**config.mk**
```make
export PLATFORM = asap7
export DESIGN_NAME = tri_sram_router
export DESIGN_NICKNAME = d
export VERILOG_FILES = /design/src/rtl/tri_sram_router_pkg.sv /design/src/rtl/tri_frame_addr_gen.sv /design/src/rtl/tri_sram_router.sv
export SDC_FILE = /design/constraint.sdc
export NUM_CORES = 1
export LEC_CHECK = 0
export ABC_AREA = 0
export BUFFER_PORTS_ARGS = -buffer_cell BUFx2_ASAP7_75t_R
export CORE_ASPECT_RATIO = 1.25
export CORE_MARGIN = 1
export CORE_UTILIZATION = 59
export CORNER = TC
export DETAILED_ROUTE_END_ITERATION = 10
export MAX_ROUTING_LAYER = M5
export PLACE_DENSITY = 0.93
export SYNTH_ARGS = -nofsm -noshare
export SYNTH_HDL_FRONTEND = slang
export SYNTH_SLANG_ARGS = --single-unit
export TNS_END_PERCENT = 1
```
**constraint.sdc**
```tcl
# times in ps, capacitances in fF
create_clock -name clk -period 755 [get_ports clk]
set_input_delay 75.5 -clock clk [delete_from_list [all_inputs] [get_ports clk]]
set_output_delay 75.5 -clock clk [all_outputs]
set_load 0.5 [all_outputs]
```
**src/rtl/tri_sram_router_pkg.sv**
```systemverilog
// Shared types for the triple-buffer controller and the SRAM router:
// buffer IDs, selection codes, and the code -> (camera, VGA) buffer decode.
package tri_sram_router_pkg;

  localparam int FRAME_WORDS_DEF = 76800;

  typedef enum logic [1:0] {BUF_X = 2'd0, BUF_Y = 2'd1, BUF_Z = 2'd2} buf_id_e;

  typedef enum logic [2:0] {
    SEL_A = 3'd0, SEL_B = 3'd1, SEL_C = 3'd2,
    SEL_D = 3'd3, SEL_E = 3'd4, SEL_F = 3'd5
  } sel_code_e;

  typedef struct packed {
    buf_id_e cam;
    buf_id_e vga;
    logic    ok;
  } sel_map_t;

  // Codes 6/7 come back with ok=0 so callers can hold their mapping.
  function automatic sel_map_t decode_sel(input logic [2:0] code);
    sel_map_t m;
    m = '{cam: BUF_X, vga: BUF_Y, ok: 1'b1};
    case (code)
      SEL_A:   begin m.cam = BUF_X; m.vga = BUF_Y; end
      SEL_B:   begin m.cam = BUF_X; m.vga = BUF_Z; end
      SEL_C:   begin m.cam = BUF_Y; m.vga = BUF_X; end
      SEL_D:   begin m.cam = BUF_Y; m.vga = BUF_Z; end
      SEL_E:   begin m.cam = BUF_Z; m.vga = BUF_X; end
      SEL_F:   begin m.cam = BUF_Z; m.vga = BUF_Y; end
      default: m.ok = 1'b0;
    endcase
    return m;
  endfunction

endpackage

```
**src/rtl/tri_frame_addr_gen.sv**
```systemverilog
// Frame address counter: cleared while in the frame gap, steps on each
// accepted strobe, then either saturates at FRAME_WORDS (sticky overflow) or wraps.
module tri_frame_addr_gen #(
  parameter int ADDR_W      = 17,
  parameter int FRAME_WORDS = 76800,
  parameter bit WRAP        = 1'b0
) (
  input  logic              clk,
  input  logic              reset,
  input  logic              gap,
  input  logic              step,
  output logic [ADDR_W-1:0] addr,
  output logic              fire,
  output logic              overflow
);

  // One extra bit so the saturated value FRAME_WORDS is representable
  // even when FRAME_WORDS == 2**ADDR_W.
  localparam logic [ADDR_W:0] LIMIT = (ADDR_W+1)'(FRAME_WORDS);
  localparam logic [ADDR_W:0] LAST  = (ADDR_W+1)'(FRAME_WORDS - 1);

  logic [ADDR_W:0] cnt;

  assign fire = !gap && step && (cnt < LIMIT);
  assign addr = cnt[ADDR_W-1:0];

  always_ff @(posedge clk) begin
    if (reset) begin
      cnt      <= '0;
      overflow <= 1'b0;
    end else if (gap) begin
      cnt <= '0;
    end else if (fire) begin
      cnt <= (WRAP && cnt == LAST) ? '0 : cnt + 1'b1;
    end else if (step) begin
      overflow <= 1'b1;
    end
  end

endmodule

```
**src/rtl/tri_sram_router.sv**
```systemverilog
// Routes the camera write stream and the VGA read stream onto three
// single-port SRAMs, freezing each stream's buffer mapping for its whole frame.
module tri_sram_router
  import tri_sram_router_pkg::*;
#(
  parameter int ADDR_W      = 17,
  parameter int DATA_W      = 12,
  parameter int FRAME_WORDS = FRAME_WORDS_DEF
) (
  input  logic                clk,
  input  logic                reset,
  input  logic [2:0]          sram_select,
  input  logic                cam_vsync,
  input  logic                cam_valid,
  input  logic [DATA_W-1:0]   cam_data,
  input  logic                vga_vsync,
  input  logic                vga_req,
  output logic [DATA_W-1:0]   vga_data,
  output logic                vga_valid,
  output logic [3*ADDR_W-1:0] sram_addr,
  output logic [3*DATA_W-1:0] sram_wdata,
  output logic [2:0]          sram_we,
  output logic [2:0]          sram_re,
  input  logic [3*DATA_W-1:0] sram_rdata,
  output logic                cam_overflow,
  output logic                sel_error,
  output logic                collision
);

  sel_map_t          dec;
  buf_id_e           cam_map, vga_map;
  logic [ADDR_W-1:0] cam_addr, vga_addr;
  logic              cam_fire, vga_fire, cam_ovf, vga_ovf, coll_now;
  logic [2:1]        vld_pipe, hit_pipe;
  buf_id_e           rd_buf1, rd_buf2;
  logic [DATA_W-1:0] rdata_sel;

  assign dec = decode_sel(sram_select);

  tri_frame_addr_gen #(.ADDR_W(ADDR_W), .FRAME_WORDS(FRAME_WORDS), .WRAP(1'b0)) u_cam_addr (
    .clk(clk), .reset(reset), .gap(cam_vsync), .step(cam_valid),
    .addr(cam_addr), .fire(cam_fire), .overflow(cam_ovf)
  );

  tri_frame_addr_gen #(.ADDR_W(ADDR_W), .FRAME_WORDS(FRAME_WORDS), .WRAP(1'b1)) u_vga_addr (
    .clk(clk), .reset(reset), .gap(!vga_vsync), .step(vga_req),
    .addr(vga_addr), .fire(vga_fire), .overflow(vga_ovf)
  );

  // A wrap-mode generator never refuses a step, so vga_ovf is constantly 0.
  assign cam_overflow = cam_ovf | vga_ovf;

  // Maps only follow the controller during their own stream's gap.
  always_ff @(posedge clk) begin
    if (reset) begin
      cam_map   <= BUF_X;
      vga_map   <= BUF_Y;
      sel_error <= 1'b0;
    end else if (!dec.ok) begin
      sel_error <= 1'b1;
    end else begin
      if (cam_vsync)  cam_map <= dec.cam;
      if (!vga_vsync) vga_map <= dec.vga;
    end
  end

  // Writes win a shared buffer; the read is dropped but still returns a slot.
  assign coll_now = vga_fire && (cam_map == vga_map);

  always_comb begin
    rdata_sel = '0;
    case (rd_buf2)
      BUF_X:   rdata_sel = sram_rdata[0*DATA_W +: DATA_W];
      BUF_Y:   rdata_sel = sram_rdata[1*DATA_W +: DATA_W];
      BUF_Z:   rdata_sel = sram_rdata[2*DATA_W +: DATA_W];
      default: rdata_sel = '0;
    endcase
  end

  always_ff @(posedge clk) begin
    if (reset) begin
      sram_we    <= '0;
      sram_re    <= '0;
      sram_addr  <= '0;
      sram_wdata <= '0;
      collision  <= 1'b0;
      vld_pipe   <= '0;
      hit_pipe   <= '0;
      rd_buf1    <= BUF_X;
      rd_buf2    <= BUF_X;
      vga_valid  <= 1'b0;
      vga_data   <= '0;
    end else begin
      for (int i = 0; i < 3; i++) begin
        sram_we[i] <= cam_fire && (cam_map == buf_id_e'(i));
        sram_re[i] <= vga_fire && !coll_now && (vga_map == buf_id_e'(i));
        sram_wdata[i*DATA_W +: DATA_W] <= (cam_fire && cam_map == buf_id_e'(i)) ? cam_data : '0;
        if (cam_fire && cam_map == buf_id_e'(i))
          sram_addr[i*ADDR_W +: ADDR_W] <= cam_addr;
        else if (vga_fire && !coll_now && vga_map == buf_id_e'(i))
          sram_addr[i*ADDR_W +: ADDR_W] <= vga_addr;
        else
          sram_addr[i*ADDR_W +: ADDR_W] <= '0;
      end
      collision   <= coll_now;
      vld_pipe[1] <= vga_fire;
      vld_pipe[2] <= vld_pipe[1];
      hit_pipe[1] <= vga_fire && !coll_now;
      hit_pipe[2] <= hit_pipe[1];
      rd_buf1     <= vga_map;
      rd_buf2     <= rd_buf1;
      vga_valid   <= vld_pipe[2];
      if (vld_pipe[2]) vga_data <= hit_pipe[2] ? rdata_sel : '0;
    end
  end

endmodule

```
**asap7_excerpts/config.mk**
```make
# Excerpt of asap7/config.mk
# A value set with ?= is a default, which the design's own settings replace.
export DONT_USE_CELLS          = *x1p*_ASAP7* *xp*_ASAP7*
export DONT_USE_CELLS          += SDF* ICG*
export PLACE_DENSITY ?= 0.60
export MIN_ROUTING_LAYER       ?= M2
export MIN_CLK_ROUTING_LAYER   ?= M4
export MAX_ROUTING_LAYER       ?= M7
```
**asap7_excerpts/tech.lef**
```lef
# Excerpt of asap7/lef/asap7_tech_1x_201209.lef
LAYER M1
  TYPE ROUTING ;
  DIRECTION VERTICAL ;
  PITCH 0.036 ;
  WIDTH 0.018 ;
END M1
LAYER M2
  TYPE ROUTING ;
  DIRECTION HORIZONTAL ;
  WIDTH 0.018 ;
  PITCH 0.045 0.036 ;
END M2
LAYER M3
  TYPE ROUTING ;
  DIRECTION VERTICAL ;
  PITCH 0.036 ;
  WIDTH 0.018 ;
END M3
LAYER M4
  TYPE ROUTING ;
  DIRECTION HORIZONTAL ;
  PITCH 0.048 ;
  WIDTH 0.024 ;
END M4
LAYER M5
  TYPE ROUTING ;
  DIRECTION VERTICAL ;
  PITCH 0.048 ;
  WIDTH 0.024 ;
END M5
LAYER M6
  TYPE ROUTING ;
  DIRECTION HORIZONTAL ;
  PITCH 0.064 ;
  WIDTH 0.032 ;
END M6
LAYER M7
  TYPE ROUTING ;
  DIRECTION VERTICAL ;
  PITCH 0.064 ;
  WIDTH 0.032 ;
  TYPE ROUTING ;
  DIRECTION VERTICAL ;
END M7
# Excerpt of asap7/lef/asap7sc7p5t_28_R_1x_220121a.lef
SITE asap7sc7p5t
  CLASS CORE ;
  SIZE 0.054 BY 0.270 ;
END asap7sc7p5t
```
**asap7_excerpts/setRC.tcl**
```tcl
# Excerpt of asap7/setRC.tcl
# Resistance in kohm and capacitance in fF, per um of wire. Final timing uses extracted values instead.
set_layer_rc -layer M2 -resistance 4.62311E-02 -capacitance 1.84542E-01
set_layer_rc -layer M3 -resistance 3.63251E-02 -capacitance 1.53955E-01
set_layer_rc -layer M4 -resistance 2.03083E-02 -capacitance 1.89434E-01
set_layer_rc -layer M5 -resistance 1.93005E-02 -capacitance 1.71593E-01
set_layer_rc -layer M6 -resistance 1.18619E-02 -capacitance 1.76146E-01
set_layer_rc -layer M7 -resistance 1.25311E-02 -capacitance 1.47030E-01
set_wire_rc -signal -resistance 3.23151E-02 -capacitance 1.73323E-01
set_wire_rc -clock -resistance 5.13971E-02 -capacitance 1.44549E-01
```
**asap7_excerpts/cells.lib**
```liberty
/* An excerpt, not the whole library; the values are those that the flow read. It holds, for a
   selection of cell families, the type with the most total area after synthesis of the first run.
   Some cells of the worst setup path after synthesis of the first run are included. Delay tables
   are given for some arcs of that path. All files have the units and conditions of the first.
   Everything else is left out. */
/* asap7/lib/NLDM/asap7sc7p5t_INVBUF_RVT_TT_nldm_220122.lib.gz */
library (asap7sc7p5t_INVBUF_RVT_TT_nldm_211120) {
  delay_model : table_lookup;
  capacitive_load_unit (1,ff);
  leakage_power_unit : "1pW";
  time_unit : "1ps";
  voltage_unit : "1V";
  input_threshold_pct_fall : 50;
  input_threshold_pct_rise : 50;
  nom_temperature : 25;
  nom_voltage : 0.7;
  output_threshold_pct_fall : 50;
  output_threshold_pct_rise : 50;
  slew_lower_threshold_pct_fall : 10;
  slew_lower_threshold_pct_rise : 10;
  slew_upper_threshold_pct_fall : 90;
  slew_upper_threshold_pct_rise : 90;
  operating_conditions (PVT_0P7V_25C) {
    process : 1;
    temperature : 25;
    voltage : 0.7;
  }
  lu_table_template (delay_template_7x7_x1) {
    variable_1 : input_net_transition;
    variable_2 : total_output_net_capacitance;
  }
  cell (BUFx6f_ASAP7_75t_R) {
    area : 0.1458;
    pin (Y) {
      direction : output;
      function : "A";
      timing () {
        related_pin : "A";
        timing_sense : positive_unate;
        timing_type : combinational;
        cell_fall (delay_template_7x7_x1) {
          index_1 ("5, 10, 20, 40, 80, 160, 320");
          index_2 ("2.88, 5.76, 11.52, 23.04, 46.08, 92.16, 184.32");
          values ( \
            "15.8558, 18.1043, 21.8641, 28.5753, 41.4033, 66.7055, 117.228", \
            "17.6858, 19.9362, 23.7036, 30.4251, 43.2495, 68.5685, 119.083", \
            "21.2604, 23.4789, 27.2467, 33.9522, 46.7578, 72.028, 122.543", \
            "27.2737, 29.6023, 33.501, 40.2615, 53.0502, 78.4474, 128.971", \
            "35.5785, 38.1133, 42.1747, 49.1103, 61.9839, 87.2891, 137.748", \
            "46.8189, 49.6562, 54.0969, 61.3466, 74.2953, 99.6163, 150.213", \
            "62.2754, 65.5446, 70.569, 78.3292, 91.6669, 116.761, 167" \
          );
        }
      }
    }
    pin (A) {
      direction : input;
      capacitance : 1.20287;
    }
  }
  cell (INVx1_ASAP7_75t_R) {
    area : 0.04374;
    leakage_power () {
      value : 51.1588;
    }
    pin (Y) {
      direction : output;
      function : "!A";
    }
    pin (A) {
      direction : input;
      capacitance : 0.619928;
    }
  }
}
/* asap7/lib/NLDM/asap7sc7p5t_OA_RVT_TT_nldm_211120.lib.gz */
library (asap7sc7p5t_OA_RVT_TT_nldm_211120) {
  cell (OAI21x1_ASAP7_75t_R) {
    area : 0.11664;
    leakage_power () {
      value : 140.085;
    }
    pin (Y) {
      direction : output;
      function : "(!A1 * !A2) + (!B)";
    }
    pin (A1) {
      direction : input;
      capacitance : 1.1124;
    }
    pin (A2) {
      direction : input;
      capacitance : 0.952497;
    }
    pin (B) {
      direction : input;
      capacitance : 1.25069;
    }
  }
}
/* asap7/lib/NLDM/asap7sc7p5t_SEQ_RVT_TT_nldm_220123.lib */
library (asap7sc7p5t_SEQ_RVT_TT_nldm_220123) {
  lu_table_template (delay_template_7x7) {
    variable_1 : input_net_transition;
    variable_2 : total_output_net_capacitance;
  }
  cell (DFFHQNx1_ASAP7_75t_R) {
    area : 0.2916;
    leakage_power () {
      value : 229.737;
    }
    pin (QN) {
      direction : output;
      function : "IQN";
      timing () {
        related_pin : "CLK";
        timing_sense : non_unate;
        timing_type : rising_edge;
        cell_fall (delay_template_7x7) {
          index_1 ("5, 10, 20, 40, 80, 160, 320");
          index_2 ("0.72, 1.44, 2.88, 5.76, 11.52, 23.04, 46.08");
          values ( \
            "45.3965, 50.6291, 58.9449, 71.3712, 92.0028, 130.155, 205.035", \
            "47.1353, 52.3665, 60.6831, 73.1098, 93.7363, 131.906, 206.78", \
            "50.4067, 55.6394, 63.9543, 76.3841, 97.0178, 135.181, 210.049", \
            "56.0443, 61.2689, 69.5821, 82.014, 102.663, 140.816, 215.688", \
            "63.7522, 69.0054, 77.3232, 89.7627, 110.403, 148.556, 223.446", \
            "74.2208, 79.4393, 87.7537, 100.194, 120.85, 159.017, 233.905", \
            "88.24, 93.4425, 101.744, 114.199, 134.848, 173.039, 247.907" \
          );
        }
      }
    }
    pin (CLK) {
      direction : input;
      capacitance : 0.474736;
    }
    pin (D) {
      direction : input;
      capacitance : 0.558822;
    }
    ff (IQN,IQNN) {
      clocked_on : "CLK";
      next_state : "!D";
    }
  }
}
/* asap7/lib/NLDM/asap7sc7p5t_SIMPLE_RVT_TT_nldm_211120.lib.gz */
library (asap7sc7p5t_SIMPLE_RVT_TT_nldm_211120) {
  lu_table_template (delay_template_7x7_x1) {
    variable_1 : input_net_transition;
    variable_2 : total_output_net_capacitance;
  }
  cell (AND2x2_ASAP7_75t_R) {
    area : 0.08748;
    leakage_power () {
      value : 149.786;
    }
    pin (Y) {
      direction : output;
      function : "(A * B)";
    }
    pin (A) {
      direction : input;
      capacitance : 0.483326;
    }
    pin (B) {
      direction : input;
      capacitance : 0.526322;
    }
  }
  cell (OR4x1_ASAP7_75t_R) {
    area : 0.10206;
    leakage_power () {
      value : 88.8269;
    }
    pin (Y) {
      direction : output;
      function : "(A) + (B) + (C) + (D)";
      timing () {
        related_pin : "D";
        timing_sense : positive_unate;
        timing_type : combinational;
        cell_fall (delay_template_7x7_x1) {
          index_1 ("5, 10, 20, 40, 80, 160, 320");
          index_2 ("0.72, 1.44, 2.88, 5.76, 11.52, 23.04, 46.08");
          values ( \
            "36.674, 40.7448, 47.3437, 58.3922, 78.1093, 115.792, 190.54", \
            "37.6846, 41.7428, 48.3407, 59.393, 79.099, 116.809, 191.546", \
            "39.549, 43.6281, 50.2253, 61.2706, 80.98, 118.685, 193.412", \
            "42.9612, 47.0284, 53.5922, 64.6341, 84.3385, 122.039, 196.768", \
            "47.8582, 52.0525, 58.8766, 70.0989, 89.9795, 127.712, 202.461", \
            "54.7942, 59.236, 66.3184, 77.8726, 98.0583, 136.125, 210.858", \
            "65.7483, 70.5089, 78.165, 90.1969, 110.737, 148.931, 224.166" \
          );
        }
      }
    }
    pin (A) {
      direction : input;
      capacitance : 0.596175;
    }
    pin (B) {
      direction : input;
      capacitance : 0.551855;
    }
    pin (C) {
      direction : input;
      capacitance : 0.547777;
    }
    pin (D) {
      direction : input;
      capacitance : 0.567232;
    }
  }
}
```
# ---- Use of the excerpt's cells after synthesis of the first run
# cell_type count total_area_um2
set synth_cell_usage {}
lappend synth_cell_usage {DFFHQNx1 158 46.073}
lappend synth_cell_usage {AND2x2 81 7.086}
lappend synth_cell_usage {INVx1 129 5.642}
lappend synth_cell_usage {OAI21x1 46 5.365}
lappend synth_cell_usage {OR4x1 41 4.184}
lappend synth_cell_usage {BUFx6f 1 0.146}
lappend synth_cell_usage {{types not in the excerpt (25)} 242 25.150}
lappend synth_cell_usage {total 698 93.647}

# ---- Slew, load and delay along the worst setup path after synthesis of the first run
# OpenSTA, ideal clock, no wires.
dict set report synth_path_start {
  kind {register to register}
  launch_clock_arrival_ps 0.0
}
# cell_type arc edge_in_out input_transition_ps fanout load_cap_fF cell_delay_ps
set synth_path_arcs {}
lappend synth_path_arcs {DFFHQNx1 CLK->QN rise->fall 0.0 1 1.20 47.2}
lappend synth_path_arcs {BUFx6f A->Y fall->fall 22.9 7 5.99 24.5}
lappend synth_path_arcs {OR5x1 D->Y fall->fall 11.8 4 2.59 56.5}
lappend synth_path_arcs {OR4x1 D->Y fall->fall 29.6 5 2.69 51.0}
lappend synth_path_arcs {OR5x1 E->Y fall->fall 27.9 1 0.63 49.1}
lappend synth_path_arcs {BUFx3 A->Y fall->fall 15.5 6 5.21 25.6}
lappend synth_path_arcs {XOR2x2 B->Y fall->rise 16.3 1 0.53 34.1}
lappend synth_path_arcs {AND2x2 B->Y rise->rise 9.2 1 0.56 18.6}
dict set report synth_capture {
  t_arrival_ps 306.6
  t_required_ps 738.2
  slack_ps 431.7
}

==> impl_metrics.env, run 1 <==
export IMPL_crit_path_end_kind="flip-flop"
export IMPL_synth_area_um2=93.6
export IMPL_slew_viol_final=0
export IMPL_power_leakage_nw=102
export IMPL_synth_fp_nets=755
export IMPL_min_period_ps=457
export IMPL_crit_arrival_ps=534
export IMPL_clkLatencyLatePin_ps=86
export IMPL_synth_top_cell_by_area="DFFHQNx1"
export IMPL_syn_area_per_cell_um2=0.134
export IMPL_ant_nets=0
export IMPL_hold_worst_slack_ps=11.3
export IMPL_drt_total_wl_um=1780
export IMPL_drtPass1Iterations=6
export IMPL_root_buffer="BUFx4"
export IMPL_coreArea_um2=155
export IMPL_clock_tree_buffer_depth=2
export IMPL_cts_hold_buffers=0
export IMPL_dp_hpwl_um=1330
export IMPL_dr_first_iter_drc_count=72
export IMPL_finalClockSkew_ps=6.52
export IMPL_worstSetupStartpointType="flip-flop"
export IMPL_cts_sinks=158
export IMPL_overflow=0
export IMPL_yosys_top_cells_area="DFFHQNx1 49%, AND2x2 7.6%, INVx1 6.0%"
export IMPL_first_global_vias=5743
export IMPL_area_growth_pct=17.9
export IMPL_vias=6282
export IMPL_cp_max_fo=17
export IMPL_htreeDepth=4
export IMPL_num_rows=51
export IMPL_fin_crit_sh=0.605
export IMPL_grt_pass1_wl_um=2800
export IMPL_numCtsBuffers=17
export IMPL_antenna_cells=0
export IMPL_wl_m2_um=661
export IMPL_p_per_area_nw_per_um2=4640
export IMPL_ctsResizeCount=0
export IMPL_finalNetCount=877
export IMPL_die_w_um=13.3
export IMPL_avgRoutedWirePerCell_um=1.90
export IMPL_finalSetupViolCount=0
export IMPL_cp_data_required_time_ps=832
export IMPL_wl_m4_um=193
export IMPL_wl_m3_um=862
export IMPL_gp_congestion=0.569
export IMPL_start_util=0.605
export IMPL_tns_ps=0
export IMPL_clkTransAtPathRegs_ps=19
export IMPL_status="complete, no violations"
export IMPL_yosys_cell_types_count=31
export IMPL_portBuffers=165
export IMPL_vdd_drop_max_mv=2.82
export IMPL_grt_max_degree=30
export IMPL_rsz0062_at_grt="no"
export IMPL_power_mw=0.512
export IMPL_drcViolationCount=0
export IMPL_cts_setup_buffers=0
export IMPL_postSynthCellCount=698
export IMPL_io_pins=166
export IMPL_synth_seq_cells=158
export IMPL_worst_setup_path_type="reg2reg"
export IMPL_drive_above_1_share=0.378
export IMPL_max_clock_freq_mhz=2190
export IMPL_die_area_um2=213
export IMPL_yosys_area_top_type_share=0.492
export IMPL_max_cap_violations=0
export IMPL_fp_dieH_um=16.1
export IMPL_ys_seq_area_frac=0.492
export IMPL_yosys_warnings=1
export IMPL_grt_usage=0.132
export IMPL_cts_tree="built"
export IMPL_timing_slew_headroom=0.308
export IMPL_worst_pin_slew_ps=221
export IMPL_hold_viol=0
export IMPL_hold_path_class="in2reg"
export IMPL_vias_per_cell=6.72
## area by class of cell
cell class | count | area (um2)
Clock buffer | 19 | 3.92
Clock inverter | 13 | 2.65
Fill cell | 700 | 44.2
Inverter | 130 | 5.70
Multi-Input combinational cell | 348 | 37.1
Sequential cell | 158 | 46.1
Tap cell | 102 | 2.97
Timing Repair Buffer | 165 | 12.0
## metal layers
| metal | track usage | vias up | share of wire |
|---|---|---|---|
| M7 | - | - | 0 |
| M6 | - | 0 | 0 |
| M5 | 0.0293 | 0 | 0.033 |
| M4 | 0.0369 | 87 | 0.11 |
| M3 | 0.202 | 466 | 0.49 |
| M2 | 0.229 | 3236 | 0.37 |
| M1 | - | 2493 | - |
## where the power goes
part	internal, mW	leakage [nW]	switching [mW]	total (mW)
Sequential	0.251	34.6	0.00260	0.253
Clock	0.122	8.04	0.113	0.234
Combinational	0.0122	59.5	0.0124	0.0247
## placed cells by master, fill, tap and decap left out, types with 8 or more instances in the layout
| cell | n |
|---|---|
| NAND2x1 | 12 |
| AO21x1 | 14 |
| NOR2x1 | 19 |
| OA211x2 | 8 |
| OR4x1 | 41 |
| AND2x2 | 81 |
| AO22x1 | 25 |
| OAI21x1 | 46 |
| OR3x1 | 16 |
| DFFHQNx1 | 158 |
| OAI22x1 | 21 |
| BUFx10 | 16 |
| AND3x1 | 17 |
| XOR2x2 | 11 |
| OR5x1 | 8 |
| INVx1 | 129 |
| BUFx2 | 165 |
## worst max-delay path, cell delays in order, from the launching register on
cell      delay [ps]
DFFHQNx1          86
OAI21x1           32
AOI221x1          38
NAND2x1           45
OR3x1             98
INVx1             87
AO32x1            57
## path summary, 6_finish.rpt
check                                         from       endpoint  slack, ps  cells past startpoint
worst max-delay path            u_cam_addr.cnt[10]  sram_addr[16]        298                      6
worst min-delay path                   cam_data[8]  sram_wdata[8]         11                      2
worst max register to register  u_cam_addr.cnt[10]  sram_addr[16]        298                      6
worst min register to register          rd_buf1[1]     rd_buf2[1]         46                      1
## flip-flops by register name, indices dropped and copies added (netlist names), 3 cells and up
name,flops
vga_data,12
sram_we,3
u_cam_addr.cnt,18
u_vga_addr.cnt,18
sram_re,3
sram_wdata,36
sram_addr,51
## kinds of logic (layout without fill, tap and decap cells)
kind of cell | Yosys count | after routing | synth area share
compound gates | 127 | 127 | 0.166
xor+xnor | 15 | 15 | 0.0257
buf+inv | 192 | 327 | 0.112
flops | 158 | 158 | 0.492
simple gates | 206 | 206 | 0.204
## cells in the mapped netlist
library cell,instances
BUFx2,47
NAND3x1,2
AND3x2,2
OAI22x1,21
XOR2x2,11
AOI221x1,1
INVx2,1
AND4x1,2
AND2x2,81
AO21x1,14
AOI21x1,4
AO32x1,1
BUFx6f,1
OR5x1,8
OAI21x1,46
NOR2x1,19
OR4x1,41
BUFx3,14
OR2x2,5
INVx1,129
OR3x1,16
AND3x1,17
NOR3x1,1
NAND2x1,12
XNOR2x2,4
AO211x2,1
DFFHQNx1,158
AO221x1,1
AO22x1,25
OA211x2,8
OA21x2,5
## per-stage QoR
step                instances  setup WS, ps   util  area (um2)
CTS                       935           301  0.714         110
global placement          903           313  0.671         104
floorplan                 698           432      -        93.6
global route              935           289  0.714         110
detailed placement        903           309  0.671         104
finish                    935           298  0.714         110
Power figures use the tool's default switching activity.
==> run 2, diff against run 1 <==
--- a/config.mk
+++ b/config.mk
@@ -9,11 +9,11 @@
 export BUFFER_PORTS_ARGS = -buffer_cell BUFx2_ASAP7_75t_R
 export CORE_ASPECT_RATIO = 1.25
 export CORE_MARGIN = 1
-export CORE_UTILIZATION = 59
+export CORE_UTILIZATION = 55
 export CORNER = TC
 export DETAILED_ROUTE_END_ITERATION = 10
 export MAX_ROUTING_LAYER = M5
-export PLACE_DENSITY = 0.93
+export PLACE_DENSITY = 0.88
 export SYNTH_ARGS = -nofsm -noshare
 export SYNTH_HDL_FRONTEND = slang
 export SYNTH_SLANG_ARGS = --single-unit
==> constraint.sdc (replaced) <==
# times in ps, capacitances in fF
create_clock -name clk -period 430 [get_ports clk]
set_input_delay 43 -clock clk [delete_from_list [all_inputs] [get_ports clk]]
set_output_delay 43 -clock clk [all_outputs]
set_load 0.5 [all_outputs]
==> run 2 against run 1 <==
- critical path depth shrank 1
- via count grew 2.1%
- maximum frequency grew 29%
- sequential power grew 75%
- worst setup slack lost 220 ps
- sequential share of layout area shrank 1.1 points
- global-route usage shrank 0.12 points
- clock power grew 89%
- non-clock buffer count grew 37
- hold slack lost 5.3 ps
- count of clock-buffer cells in the layout grew 2
==> impl_metrics.env, run 2 (synthesis gave the netlist of run 1 again) <==
export IMPL_status="complete, no violations"
export IMPL_avgRoutedWirePerCell_um=1.93
export IMPL_worst_setup_path_type="reg2reg"
export IMPL_min_period_ps=355
export IMPL_finalClockSkew_ps=6.25
export IMPL_drtPass1Iterations=4
export IMPL_cts_setup_buffers=0
export IMPL_timing_slew_headroom=0.569
export IMPL_top_regs="sram_addr (51), sram_wdata (36)"
export IMPL_cp_data_required_time_ps=500
export IMPL_largest_reg_flops=51
export IMPL_portBuffers=165
export IMPL_start_util=0.564
export IMPL_max_cap_violations=0
export IMPL_hold_path_class="in2reg"
export IMPL_dp_cells=916
export IMPL_layout_commonest_cell="BUFx2"
export IMPL_switching_share=0.232
export IMPL_rsz0062_at_grt="no"
export IMPL_power_mw=0.937
export IMPL_drive_above_1_share=0.405
export IMPL_first_global_vias=6116
export IMPL_htreeDepth=4
export IMPL_max_clock_freq_mhz=2820
export IMPL_root_buffer="BUFx4"
export IMPL_fp_dieH_um=16.6
export IMPL_path_buf_inv=0
export IMPL_crit_arrival_ps=425
export IMPL_internal_power_mw=0.720
export IMPL_hold_viol=0
export IMPL_grt_max_degree=21
export IMPL_crit_path_end_kind="flip-flop"
export IMPL_finalNetCount=914
export IMPL_clock_tree_buffer_depth=2
export IMPL_worst_pin_slew_ps=138
export IMPL_crit_path_max_incr_delay_ps=79
export IMPL_vias_per_cell=6.57
export IMPL_gp_congestion=0.635
export IMPL_dp_hpwl_um=1340
export IMPL_grt_usage=0.131
export IMPL_io_pins=166
export IMPL_crit_chain="OR5x1, OR4x1, OR5x1, XOR2x2, AND2x2"
export IMPL_fin_crit_sh=0.825
export IMPL_p_per_area_nw_per_um2=8260
export IMPL_cts_sinks=158
export IMPL_dpl_instance_area_um2=105
export IMPL_cpLargestDelayFamily="simple AND/OR/NAND/NOR gates"
export IMPL_power_switching_mw=0.217
export IMPL_area_growth_pct=21.2
export IMPL_overflow=0
export IMPL_num_rows=53
export IMPL_drt_total_wl_um=1880
export IMPL_dr_first_iter_drc_count=168
export IMPL_pre_cts_ws_ps=80.2
export IMPL_numCtsBuffers=17
export IMPL_drcViolationCount=0
export IMPL_layout_setup_ws_ps=75.1
export IMPL_clkTransAtPathRegs_ps=17
export IMPL_finalSetupViolCount=0
export IMPL_path_common_cell="OR5x1"
export IMPL_grt_pass1_wl_um=2930
export IMPL_power_leakage_nw=107
export IMPL_coreArea_um2=166
export IMPL_cp_max_fo=7
export IMPL_slew_viol_final=0
export IMPL_cts_tree="built"
export IMPL_clkLatencyLatePin_ps=85
export IMPL_pwr_share_clk=0.473
export IMPL_vias=6417
export IMPL_design_area_um2=114
export IMPL_antenna_cells=0
export IMPL_hold_worst_slack_ps=5.92
export IMPL_die_w_um=13.7
export IMPL_instances_no_fill=976
export IMPL_vdd_drop_max_mv=3.14
export IMPL_die_area_um2=227
export IMPL_slowest_stage="DFFHQNx1"
export IMPL_worstSetupStartpointType="flip-flop"
export IMPL_ant_nets=0
export IMPL_fin_util=0.683
export IMPL_tns_ps=0
export IMPL_final_cell_mix="193 x BUFx2, 158 x DFFHQNx1, 129 x INVx1"
export IMPL_regMostFlops="sram_addr"
export IMPL_power_frac_seq=0.473
export IMPL_combPwrFrac=0.054
[run 2: changes by cell type in the layout (fill, tap and decap cells not counted)]
cell | previous run | this run
CKINVDCx5p33 | 1 | 0
CKINVDCx8 | 1 | 0
INVx5 | 1 | 2
INVx6 | 3 | 0
BUFx2 | 165 | 193
INVx3 | 1 | 3
BUFx24 | 1 | 3
BUFx3 | 0 | 9
[run 2: layout make-up]
class                   instances  area, um2
fillers                       780       52.6
flip-flops and latches        158       46.1
multi-input cells             348       37.1
repair buffers                202       14.9
inverters                     130       5.70
clock buffers                  21       4.80
well taps                     106       3.09
clock inverters                11       1.91
[run 2: worst min-delay path, stage by stage]
cell,delay [ps]
BUFx2,15
BUFx2,25
AND3x1,20
[run 2: worst paths after layout]
| path | startpoint | slack [ps] | depth (start not counted) | endpoint |
|---|---|---|---|---|
| worst max-delay path | u_vga_addr.cnt[3] | 75 | 5 | u_vga_addr.cnt[12] |
| worst min-delay path | vga_vsync | 6 | 3 | u_vga_addr.cnt[17] |
| worst max register to register | u_vga_addr.cnt[3] | 75 | 5 | u_vga_addr.cnt[12] |
| worst min register to register | vld_pipe[1] | 45 | 1 | vld_pipe[2] |
[run 2: metal layers]
metal  track usage  wire length, um
M3           0.207              923
M4          0.0353              229
M7               -                0
M6               -                0
M5          0.0287               60
M2           0.220              667
[run 2: timing repair]
item	CTS	global route
hold buffers	28	0
resized for setup	0	0
endpoints found under the hold margin	40	0
[run 2: power by group through the flow]
| stage | clock (mW) | combinational, mW | sequential (mW) |
|---|---|---|---|
| 4_1_cts | 0.446 | 0.0502 | 0.444 |
| 6_report | 0.443 | 0.0503 | 0.444 |
| 3_5_place_dp | 0 | 0.0455 | 0.459 |
| 3_3_place_gp | 0 | 0.0451 | 0.459 |
| 5_1_grt | 0.459 | 0.0526 | 0.443 |
| 2_1_floorplan | 0 | 0.0334 | 0.457 |
